[src/rtl/isp_frame_sequencer_if.sv]
// Host and stage-handshake signals of the per-frame sequencer, grouped as one bundle.
// slave = the sequencer itself, master = the host/datapath side driving it.
interface isp_frame_sequencer_if #(
    parameter int X_MAX      = 200,
    parameter int Y_MAX      = 200,
    parameter int MAX_KERNEL = 3
);
    localparam int XW = $clog2(X_MAX);
    localparam int YW = $clog2(Y_MAX);
    localparam int KW = $clog2(MAX_KERNEL);

    logic          start;
    logic          abort;
    logic [XW-1:0] cfg_max_x;
    logic [YW-1:0] cfg_max_y;
    logic [2:0]    cfg_sigma;
    logic [KW-1:0] cfg_kernel_size;
    logic          cfg_fast_en;

    logic          conv_new_trans;
    logic [XW-1:0] conv_max_x;
    logic [YW-1:0] conv_max_y;
    logic [2:0]    conv_sigma;
    logic [KW-1:0] conv_kernel_size;
    logic          conv_done;
    logic          fast_start;
    logic          fast_done;

    logic          busy;
    logic          frame_done;
    logic          err_cfg;
    logic          err_timeout;
    logic [7:0]    frame_count;
    logic [2:0]    state;

    modport slave (
        input  start, abort, cfg_max_x, cfg_max_y, cfg_sigma, cfg_kernel_size, cfg_fast_en,
        input  conv_done, fast_done,
        output conv_new_trans, conv_max_x, conv_max_y, conv_sigma, conv_kernel_size,
        output fast_start, busy, frame_done, err_cfg, err_timeout, frame_count, state
    );

    modport master (
        output start, abort, cfg_max_x, cfg_max_y, cfg_sigma, cfg_kernel_size, cfg_fast_en,
        output conv_done, fast_done,
        input  conv_new_trans, conv_max_x, conv_max_y, conv_sigma, conv_kernel_size,
        input  fast_start, busy, frame_done, err_cfg, err_timeout, frame_count, state
    );
endinterface

[src/rtl/isp_frame_sequencer.sv]
// Per-frame controller: validates a host start, latches the frame config, then runs the
// blur stage and optionally the detect stage, each wait guarded by a watchdog.
module isp_frame_sequencer #(
    parameter int X_MAX          = 200,
    parameter int Y_MAX          = 200,
    parameter int MAX_KERNEL     = 3,
    parameter int TIMEOUT_CYCLES = 1048576
) (
    input  logic                   clk,
    input  logic                   n_rst,
    isp_frame_sequencer_if.slave   ctrl
);
    localparam int XW  = $clog2(X_MAX);
    localparam int YW  = $clog2(Y_MAX);
    localparam int KW  = $clog2(MAX_KERNEL);
    localparam int WDW = $clog2(TIMEOUT_CYCLES + 1);

    typedef enum logic [2:0] {
        S_IDLE       = 3'd0,
        S_BLUR_START = 3'd1,
        S_BLUR_WAIT  = 3'd2,
        S_DET_START  = 3'd3,
        S_DET_WAIT   = 3'd4,
        S_DONE       = 3'd5
    } state_t;

    state_t        state_reg, state_next;
    logic [XW-1:0] conv_max_x_reg, conv_max_x_next;
    logic [YW-1:0] conv_max_y_reg, conv_max_y_next;
    logic [2:0]    conv_sigma_reg, conv_sigma_next;
    logic [KW-1:0] conv_kernel_size_reg, conv_kernel_size_next;
    logic          fast_en_reg, fast_en_next;
    logic          err_cfg_reg, err_cfg_next;
    logic          err_timeout_reg, err_timeout_next;
    logic [7:0]    frame_count_reg, frame_count_next;
    logic [WDW-1:0] wd_reg, wd_next;

    logic cfg_valid;
    logic wd_expired;

    assign cfg_valid = (ctrl.cfg_max_x != '0) && (ctrl.cfg_max_y != '0) &&
                       ctrl.cfg_kernel_size[0] &&
                       (int'(ctrl.cfg_kernel_size) <= MAX_KERNEL) &&
                       (ctrl.cfg_sigma != 3'd0);

    // Expires on the last allowed WAIT cycle; a done in that same cycle still wins.
    assign wd_expired = (wd_reg == WDW'(TIMEOUT_CYCLES - 1));

    always_comb begin
        state_next            = state_reg;
        conv_max_x_next       = conv_max_x_reg;
        conv_max_y_next       = conv_max_y_reg;
        conv_sigma_next       = conv_sigma_reg;
        conv_kernel_size_next = conv_kernel_size_reg;
        fast_en_next          = fast_en_reg;
        err_cfg_next          = err_cfg_reg;
        err_timeout_next      = err_timeout_reg;
        frame_count_next      = frame_count_reg;
        wd_next               = '0;

        if (ctrl.abort) begin
            state_next = S_IDLE;
        end else begin
            case (state_reg)
                S_IDLE: begin
                    if (ctrl.start) begin
                        if (cfg_valid) begin
                            conv_max_x_next       = ctrl.cfg_max_x;
                            conv_max_y_next       = ctrl.cfg_max_y;
                            conv_sigma_next       = ctrl.cfg_sigma;
                            conv_kernel_size_next = ctrl.cfg_kernel_size;
                            fast_en_next          = ctrl.cfg_fast_en;
                            err_cfg_next          = 1'b0;
                            err_timeout_next      = 1'b0;
                            state_next            = S_BLUR_START;
                        end else begin
                            err_cfg_next = 1'b1;
                        end
                    end
                end
                S_BLUR_START: state_next = S_BLUR_WAIT;
                S_BLUR_WAIT: begin
                    if (ctrl.conv_done) begin
                        if (fast_en_reg) begin
                            state_next = S_DET_START;
                        end else begin
                            state_next       = S_DONE;
                            frame_count_next = frame_count_reg + 8'd1;
                        end
                    end else if (wd_expired) begin
                        err_timeout_next = 1'b1;
                        state_next       = S_IDLE;
                    end else begin
                        wd_next = wd_reg + WDW'(1);
                    end
                end
                S_DET_START: state_next = S_DET_WAIT;
                S_DET_WAIT: begin
                    if (ctrl.fast_done) begin
                        state_next       = S_DONE;
                        frame_count_next = frame_count_reg + 8'd1;
                    end else if (wd_expired) begin
                        err_timeout_next = 1'b1;
                        state_next       = S_IDLE;
                    end else begin
                        wd_next = wd_reg + WDW'(1);
                    end
                end
                S_DONE:  state_next = S_IDLE;
                default: state_next = S_IDLE;
            endcase
        end
    end

    always_ff @(posedge clk or negedge n_rst) begin
        if (!n_rst) begin
            state_reg            <= S_IDLE;
            conv_max_x_reg       <= '0;
            conv_max_y_reg       <= '0;
            conv_sigma_reg       <= '0;
            conv_kernel_size_reg <= '0;
            fast_en_reg          <= 1'b0;
            err_cfg_reg          <= 1'b0;
            err_timeout_reg      <= 1'b0;
            frame_count_reg      <= '0;
            wd_reg               <= '0;
        end else begin
            state_reg            <= state_next;
            conv_max_x_reg       <= conv_max_x_next;
            conv_max_y_reg       <= conv_max_y_next;
            conv_sigma_reg       <= conv_sigma_next;
            conv_kernel_size_reg <= conv_kernel_size_next;
            fast_en_reg          <= fast_en_next;
            err_cfg_reg          <= err_cfg_next;
            err_timeout_reg      <= err_timeout_next;
            frame_count_reg      <= frame_count_next;
            wd_reg               <= wd_next;
        end
    end

    // Every output comes straight from a register or a decode of the state register.
    assign ctrl.state            = state_reg;
    assign ctrl.busy             = (state_reg != S_IDLE);
    assign ctrl.conv_new_trans   = (state_reg == S_BLUR_START);
    assign ctrl.fast_start       = (state_reg == S_DET_START);
    assign ctrl.frame_done       = (state_reg == S_DONE);
    assign ctrl.conv_max_x       = conv_max_x_reg;
    assign ctrl.conv_max_y       = conv_max_y_reg;
    assign ctrl.conv_sigma       = conv_sigma_reg;
    assign ctrl.conv_kernel_size = conv_kernel_size_reg;
    assign ctrl.err_cfg          = err_cfg_reg;
    assign ctrl.err_timeout      = err_timeout_reg;
    assign ctrl.frame_count      = frame_count_reg;
endmodule
[src/flat_wrapper.sv]
// flat-port wrapper written by rule: the top's interface ports become plain ports
module isp_frame_sequencer_flat 
#(
    parameter int X_MAX          = 200,
    parameter int Y_MAX          = 200,
    parameter int MAX_KERNEL     = 3,
    parameter int TIMEOUT_CYCLES = 1048576
)
  (clk, n_rst, ctrl_start, ctrl_abort, ctrl_cfg_max_x, ctrl_cfg_max_y, ctrl_cfg_sigma, ctrl_cfg_kernel_size, ctrl_cfg_fast_en, ctrl_conv_done, ctrl_fast_done, ctrl_conv_new_trans, ctrl_conv_max_x, ctrl_conv_max_y, ctrl_conv_sigma, ctrl_conv_kernel_size, ctrl_fast_start, ctrl_busy, ctrl_frame_done, ctrl_err_cfg, ctrl_err_timeout, ctrl_frame_count, ctrl_state);
  isp_frame_sequencer_if #(.X_MAX(X_MAX), .Y_MAX(Y_MAX), .MAX_KERNEL(MAX_KERNEL)) ctrl_i ();
  input  logic clk;
  input  logic n_rst;
  input wire logic [$bits(ctrl_i.start)-1:0] ctrl_start;
  input wire logic [$bits(ctrl_i.abort)-1:0] ctrl_abort;
  input wire logic [$bits(ctrl_i.cfg_max_x)-1:0] ctrl_cfg_max_x;
  input wire logic [$bits(ctrl_i.cfg_max_y)-1:0] ctrl_cfg_max_y;
  input wire logic [$bits(ctrl_i.cfg_sigma)-1:0] ctrl_cfg_sigma;
  input wire logic [$bits(ctrl_i.cfg_kernel_size)-1:0] ctrl_cfg_kernel_size;
  input wire logic [$bits(ctrl_i.cfg_fast_en)-1:0] ctrl_cfg_fast_en;
  input wire logic [$bits(ctrl_i.conv_done)-1:0] ctrl_conv_done;
  input wire logic [$bits(ctrl_i.fast_done)-1:0] ctrl_fast_done;
  output wire logic [$bits(ctrl_i.conv_new_trans)-1:0] ctrl_conv_new_trans;
  output wire logic [$bits(ctrl_i.conv_max_x)-1:0] ctrl_conv_max_x;
  output wire logic [$bits(ctrl_i.conv_max_y)-1:0] ctrl_conv_max_y;
  output wire logic [$bits(ctrl_i.conv_sigma)-1:0] ctrl_conv_sigma;
  output wire logic [$bits(ctrl_i.conv_kernel_size)-1:0] ctrl_conv_kernel_size;
  output wire logic [$bits(ctrl_i.fast_start)-1:0] ctrl_fast_start;
  output wire logic [$bits(ctrl_i.busy)-1:0] ctrl_busy;
  output wire logic [$bits(ctrl_i.frame_done)-1:0] ctrl_frame_done;
  output wire logic [$bits(ctrl_i.err_cfg)-1:0] ctrl_err_cfg;
  output wire logic [$bits(ctrl_i.err_timeout)-1:0] ctrl_err_timeout;
  output wire logic [$bits(ctrl_i.frame_count)-1:0] ctrl_frame_count;
  output wire logic [$bits(ctrl_i.state)-1:0] ctrl_state;
  assign ctrl_i.start = ctrl_start;
  assign ctrl_i.abort = ctrl_abort;
  assign ctrl_i.cfg_max_x = ctrl_cfg_max_x;
  assign ctrl_i.cfg_max_y = ctrl_cfg_max_y;
  assign ctrl_i.cfg_sigma = ctrl_cfg_sigma;
  assign ctrl_i.cfg_kernel_size = ctrl_cfg_kernel_size;
  assign ctrl_i.cfg_fast_en = ctrl_cfg_fast_en;
  assign ctrl_i.conv_done = ctrl_conv_done;
  assign ctrl_i.fast_done = ctrl_fast_done;
  assign ctrl_conv_new_trans = ctrl_i.conv_new_trans;
  assign ctrl_conv_max_x = ctrl_i.conv_max_x;
  assign ctrl_conv_max_y = ctrl_i.conv_max_y;
  assign ctrl_conv_sigma = ctrl_i.conv_sigma;
  assign ctrl_conv_kernel_size = ctrl_i.conv_kernel_size;
  assign ctrl_fast_start = ctrl_i.fast_start;
  assign ctrl_busy = ctrl_i.busy;
  assign ctrl_frame_done = ctrl_i.frame_done;
  assign ctrl_err_cfg = ctrl_i.err_cfg;
  assign ctrl_err_timeout = ctrl_i.err_timeout;
  assign ctrl_frame_count = ctrl_i.frame_count;
  assign ctrl_state = ctrl_i.state;
  isp_frame_sequencer #(.X_MAX(X_MAX), .Y_MAX(Y_MAX), .MAX_KERNEL(MAX_KERNEL), .TIMEOUT_CYCLES(TIMEOUT_CYCLES)) u_core (.clk(clk), .n_rst(n_rst), .ctrl(ctrl_i));
endmodule
[config.mk]
export PLATFORM = ihp-sg13g2
export DESIGN_NAME = isp_frame_sequencer_flat
export DESIGN_NICKNAME = d
export VERILOG_FILES = /design/src/rtl/isp_frame_sequencer_if.sv /design/src/rtl/isp_frame_sequencer.sv /design/src/flat_wrapper.sv
export SDC_FILE = /design/constraint.sdc
export NUM_CORES = 1
export LEC_CHECK = 0
export BUFFER_PORTS_ARGS = -buffer_cell sg13g2_buf_2
export CAP_MARGIN = 30
export CELL_PAD_IN_SITES_DETAIL_PLACEMENT = 1
export CELL_PAD_IN_SITES_GLOBAL_PLACEMENT = 1
export CORE_UTILIZATION = 40
export CTS_CLUSTER_SIZE = 8
export DETAILED_ROUTE_END_ITERATION = 16
export PLACE_DENSITY = 0.83
export SKIP_LAST_GASP = 1
export SYNTH_ARGS = -nofsm -noshare
export SYNTH_HDL_FRONTEND = slang
export SYNTH_SLANG_ARGS = --single-unit
[constraint.sdc]
create_clock -name clk -period 1.06 [get_ports clk]
set_input_delay 0.053 -clock clk [delete_from_list [all_inputs] [get_ports clk]]
set_output_delay 0.053 -clock clk [all_outputs]
set_load 0.01 [all_outputs]
# Word level (Yosys, flattened, before mapping)
# Cells that the tools add are included.
# word_totals
reg_bits	56
word_cells	67
output_inout_bits	38
# classes
reduce_logical	15
eq_ne	15
n_addsub	2
n_mux	24
bitwise	1
# op_table
cell	count
2-to-1 mux 21 bit	4
case mux 21 bit (2 select lines)	1
2-to-1 mux 8 bit	3
adder 21 x 1 -> 21 bit, second input constant	1
equality test 21 x 20 -> 1 bit, second input constant	1
2-to-1 mux 3 bit	7
case mux 8 bit (2 select lines)	1
nonzero test 8 bit	2
case mux 3 bit (5 select lines)	1
inequality test 2 bit, second input constant	6
nonzero test 3 bit	3
adder 8 x 1 -> 8 bit, second input constant	1
equality test 3 x 2 -> 1 bit, second input constant	2
equality test 3 bit, second input constant	2
2-to-1 mux 1 bit	6
AND reduction 6 bit	1
AND reduction 5 bit	1
AND reduction 4 bit	1
equality test 3 x 1 -> 1 bit, second input constant	1
logical AND 1 bit	3
zero test 3 bit	1
inequality test 3 x 2 -> 1 bit, second input constant	1
inequality test 3 bit, second input constant	1
case mux 1 bit (3 select lines)	1
5 further kinds	5

# Logic depth before layout (Yosys ltp)
# logic_depth
depth_word	8
depth_mapped	8
depth_no_buf	5

# Worst setup path before layout
# No wires, ideal clock.
# synth_timing
path_kind	reg2reg
start	reg u_core.wd_reg[1]
end	reg u_core.wd_reg[19]
arrival_ps	1035
synth_period_minus_slack_ps	1157
path_stages_with_launch	6
setup_time_ps	122
required_ps	938
path_buffers	1
setup_slack_ps	-97
path_cell_list	dfrbpq_1 -> and4_1 -> buf_8 -> nand4_1 -> nor4_2 -> mux2_1
# synth_between
elab_chain_len	5
elab_cells_between_ends	7
classes_between	add/sub: 1; eq/ne: 1; mux: 5
# synth_lines
item	line_no	rtl
start, declared	isp_frame_sequencer.sv:36	logic [WDW-1:0] wd_reg, wd_next;
start signal, assigned	isp_frame_sequencer.sv:137	wd_reg <= wd_next;
adder 21 x 1 -> 21 bit or equality test 21 x 20 -> 1 bit (tied branches)	isp_frame_sequencer.sv:94, isp_frame_sequencer.sv:106, isp_frame_sequencer.sv:47	
2-to-1 mux 21 bit *	isp_frame_sequencer.sv:90, isp_frame_sequencer.sv:102	
2-to-1 mux 21 bit (on tied branches)	isp_frame_sequencer.sv:99, isp_frame_sequencer.sv:83	
case mux 21 bit (2 select lines) *	isp_frame_sequencer.sv:64	case (state_reg)
2-to-1 mux 21 bit *	isp_frame_sequencer.sv:61	if (ctrl.abort) begin
net u_core.wd_next[19]	isp_frame_sequencer.sv:36	
# Mark *: on every way through the listed nets, which the timed path passes. The rest lies on a longest branch.
# A chain may end at the register's enable or synchronous reset.

# Worst setup path after layout
# layout_timing
start	reg u_core.wd_reg[7]
end	reg u_core.wd_reg[17]
# Same word-level chain as after synthesis.

==> metrics.log <==
[metrics] result of the run: finished, violations left
[metrics] failing checks: setup timing
[metrics] R2R Setup Slk: -0.08 ns
[metrics] biggest area contributors in the synthesized netlist: dfrbpq_1 57%, mux2_1 8.6%, xnor2_1 3.6%, nor2_1 2.6%, nand4_1 2.5%
[metrics] global routing usage summed across all routing layers: 0.0705
[metrics] required time worst endpoint: 1.18 ns
[metrics] ratio of cells with drive above 1 in the final layout: 0.335
[metrics] capture endpoint of the worst hold path: u_core.ctrl.conv_max_x[6]
[metrics] post-synthesis cell area: 4830 um2
[metrics] sum of overflow across all layers after global routing: 0
[metrics] quantity of I/O buffers inserted on ports: 65
[metrics] Tcrit/Tclk final: 1.08
[metrics] post-route DRC violation count: 0
[metrics] TritonCTS clock tree: done
[metrics] net count after synthesis: 268
[metrics] Cell Count, Final, Fillers Out: 400
[metrics] startpoint of the most critical hold path: ctrl_cfg_max_x[6]
[metrics] drt first pass iters: 5
[metrics] Setup crit start kind: flip-flop
[metrics] antenna violations before repair: 0
[metrics] Critical Path Slowest Stage Cell: or4_1
[metrics] clock network latency to the later pin of the worst-skew pair: 0.25 ns
[metrics] Clock Tree Root: buf_4
[metrics] worst setup slack after layout: -0.0849 ns
[metrics] dominant cell type by area after synthesis: dfrbpq_1
[metrics] fraction of synthesized cell area taken by the top area cell type: 0.568
[metrics] unrepaired setup endpoints after global routing: yes
[metrics] worst hold slack: 0.0192 ns
[metrics] number of synthesized register bits: 56
[metrics] power density cells: 798 nW/um2
[metrics] starting utilization of the core area: 0.417
[metrics] final routed wirelength across all metal layers: 12400 um
[metrics] total via count in the routed design: 2463
[metrics] routed len/inst: 31.1 um
[metrics] relative area change from synthesis to final layout: 36.9%
[metrics] total power of the final layout: 5270 uW
[metrics] Syn. warnings: 1
[metrics] kind of capture point of the worst setup path: flip-flop
[metrics] pin count of the biggest net entering global routing: 9
[metrics] post-CTS clock slew at the launch and capture registers of the worst setup and hold paths: 0.05 ns
[metrics] CP peak stage delay: 0.31 ns
[metrics] count of inserted tapcells: 0
[metrics] startpoint of the worst-slack reg-to-reg timing path: u_core.wd_reg[7]
[metrics] fin area: 6610 um2
[metrics] hold depth: 2
[metrics] chip height: 145 um
[metrics] final critical path time including I/O delays and setup: 1.14 ns
[metrics] global-route wire length before repair: 16800 um
[metrics] top fanout value on the critical path: 4
[metrics] antenna diode count: 0
[metrics] post-detailed-route via-to-cell ratio: 6.16
[metrics] H-tree depth reported by CTS: 3
[metrics] worst slew margin relative to its limit: 0.914
[metrics] flip-flop count of the largest register after layout: 21
[metrics] Top-Level Pins: 66
[metrics] instance count after placement with tap cells included: 352
[metrics] GP Congestion: 0.481
[metrics] number of routed nets with antenna violations: 0
[metrics] number of buffers created by CTS: 9
[metrics] number of nets in the final layout: 425
[metrics] post-placement cell area: 5760 um2
[metrics] half-perimeter wire length after placement: 8030 um
[metrics] highest ir drop seen on vdd: 0.00764 V
[metrics] 1st-iter DRT viols: 107
[metrics] mean instance size in the synthesized netlist: 20.1 um2
[metrics] Final Max Slew Viols: 0
[metrics] max-fanout violation count: 0
[metrics] floorplan row count: 28
[metrics] maximum buffer depth of the clock tree: 2
[metrics] Final setup viols: 28
[metrics] cell count of the worst reg-to-reg path: 5
[metrics] CTS Sinks: 56
[metrics] area of the die: 21000 um2
[metrics] count of max-cap constraint violations: 0
[metrics] critical path class: flip-flop to flip-flop
[metrics] Chip Width: 145 um
[metrics] fraction of the yosys area taken by sequential cells: 0.568
[metrics] signal arrival time at the worst endpoint: 1.27 ns
[metrics] HP Class: primary input to flip-flop
[metrics] Max Clk Rate: 0.873 GHz
[metrics] Worst-Margin Slew: 0.217 ns
[metrics] synth unique cells: 30
[metrics] Placeable Area: 11600 um2
[metrics] vias in the first global route: 2465
[metrics] Post-Syn Instances: 240
[metrics] Worst Skew: 0.00418 ns
[metrics] leakage power of the design: 0.314 uW
[metrics] end of the worst register-to-register path: u_core.wd_reg[17]
[metrics] cells along the critical path: nand4_1, or4_1, buf_8, o21ai_1, a21oi_1
[metrics] final hold violation count: 0
## layout by cell type, fill, tap and decap left out, drive strengths merged, types with 11 or more instances in the layout
cell type,synthesis,routed
xnor2,12,12
dfrbpq,56,56
nand2,11,11
mux2,23,23
inv,12,12
nand4,11,11
dlygate4sd3,0,19
buf,10,151
nor2,17,17
## cells by family (layout without fill, tap and decap cells)
| group | Yosys count | count (layout) | share of synthesized area |
|---|---|---|---|
| AND/OR/NAND/NOR | 97 | 97 | 0.196 |
| multiplexers | 23 | 23 | 0.0864 |
| XOR/XNOR | 19 | 19 | 0.0571 |
| flip-flops | 56 | 56 | 0.568 |
| buffers and inverters | 22 | 182 | 0.0440 |
| AO/OA/AOI/OAI | 23 | 23 | 0.0485 |
## power by group
| part | switching (uW) | internal [uW] |
|---|---|---|
| registers | 155 | 3310 |
| logic | 440 | 528 |
| clock network | 474 | 366 |
| total | 1070 | 4210 |
## how the worst max path moves through the flow
stage                     depth (start not counted)                 start                   endpoint
after global routing                              5      u_core.wd_reg[1]          u_core.wd_reg[19]
after CTS                                         6      u_core.wd_reg[8]          u_core.wd_reg[13]
after detailed placement                          6  u_core.ctrl.state[2]  u_core.ctrl.conv_max_y[7]
after floorplan                                   5      u_core.wd_reg[0]          u_core.wd_reg[19]
after global placement                            6     ctrl_cfg_max_y[2]  u_core.ctrl.conv_max_y[3]
final                                             5      u_core.wd_reg[7]          u_core.wd_reg[17]
## cell usage after synthesis, drive strengths merged
library cell,number
o21ai,9
or3,6
nand4,11
nand2b,8
nor4,6
and4,2
buf,10
inv,12
a221oi,4
a22oi,2
a21oi,8
nand2,11
or2,4
xnor2,12
and2,6
nor2b,2
xor2,7
nor2,17
or4,2
dfrbpq,56
mux2,23
nand3,9
nand3b,4
nor3,9
## per-layer routing
| layer | up-vias | track usage | routed length, um |
|---|---|---|---|
| Metal4 | 0 | 0 | 556 |
| Metal2 | 1167 | 0.211 | 7890 |
| Metal5 | - | 0 | 0 |
| Metal3 | 86 | 0.0870 | 4010 |
| Metal1 | 1210 | - | - |
## critical path, delay by kind of cell (launching register included)
kind	cells	cell delay [ns]
buffers and inverters	1	0.11
AND/OR/NAND/NOR	2	0.48
AO/OA/AOI/OAI	2	0.23
flip-flops	1	0.20
## stage by stage
stage | setup WS, ns | setup TNS [ns] | utilization
6_report | -0.0849 | -1.08 | 0.571
5_1_grt | -0.137 | -3.35 | 0.571
4_1_cts | -0.00484 | -0.00484 | 0.536
3_5_place_dp | -0.0522 | -0.691 | 0.497
3_3_place_gp | -0.00848 | -0.0494 | 0.497
2_1_floorplan | -0.0470 | -0.804 | -
## timing repair
action                     in CTS  in global routing
pin swaps                       9                 19
hold endpoints to repair       13                  6
setup buffers                   6                  9
setup endpoints to repair      38                 53
hold buffers                   13                  6
gates resized for setup         3                 41
## final cells by class
type                            count  area (um2)
Timing Repair Buffer              156        1640
Inverter                           12        67.1
Fill cell                         743        4970
Clock buffer                       14         167
Multi-Input combinational cell    162        1970
Sequential cell                    56        2770
No activity file was read; power rests on OpenSTA's default activity.
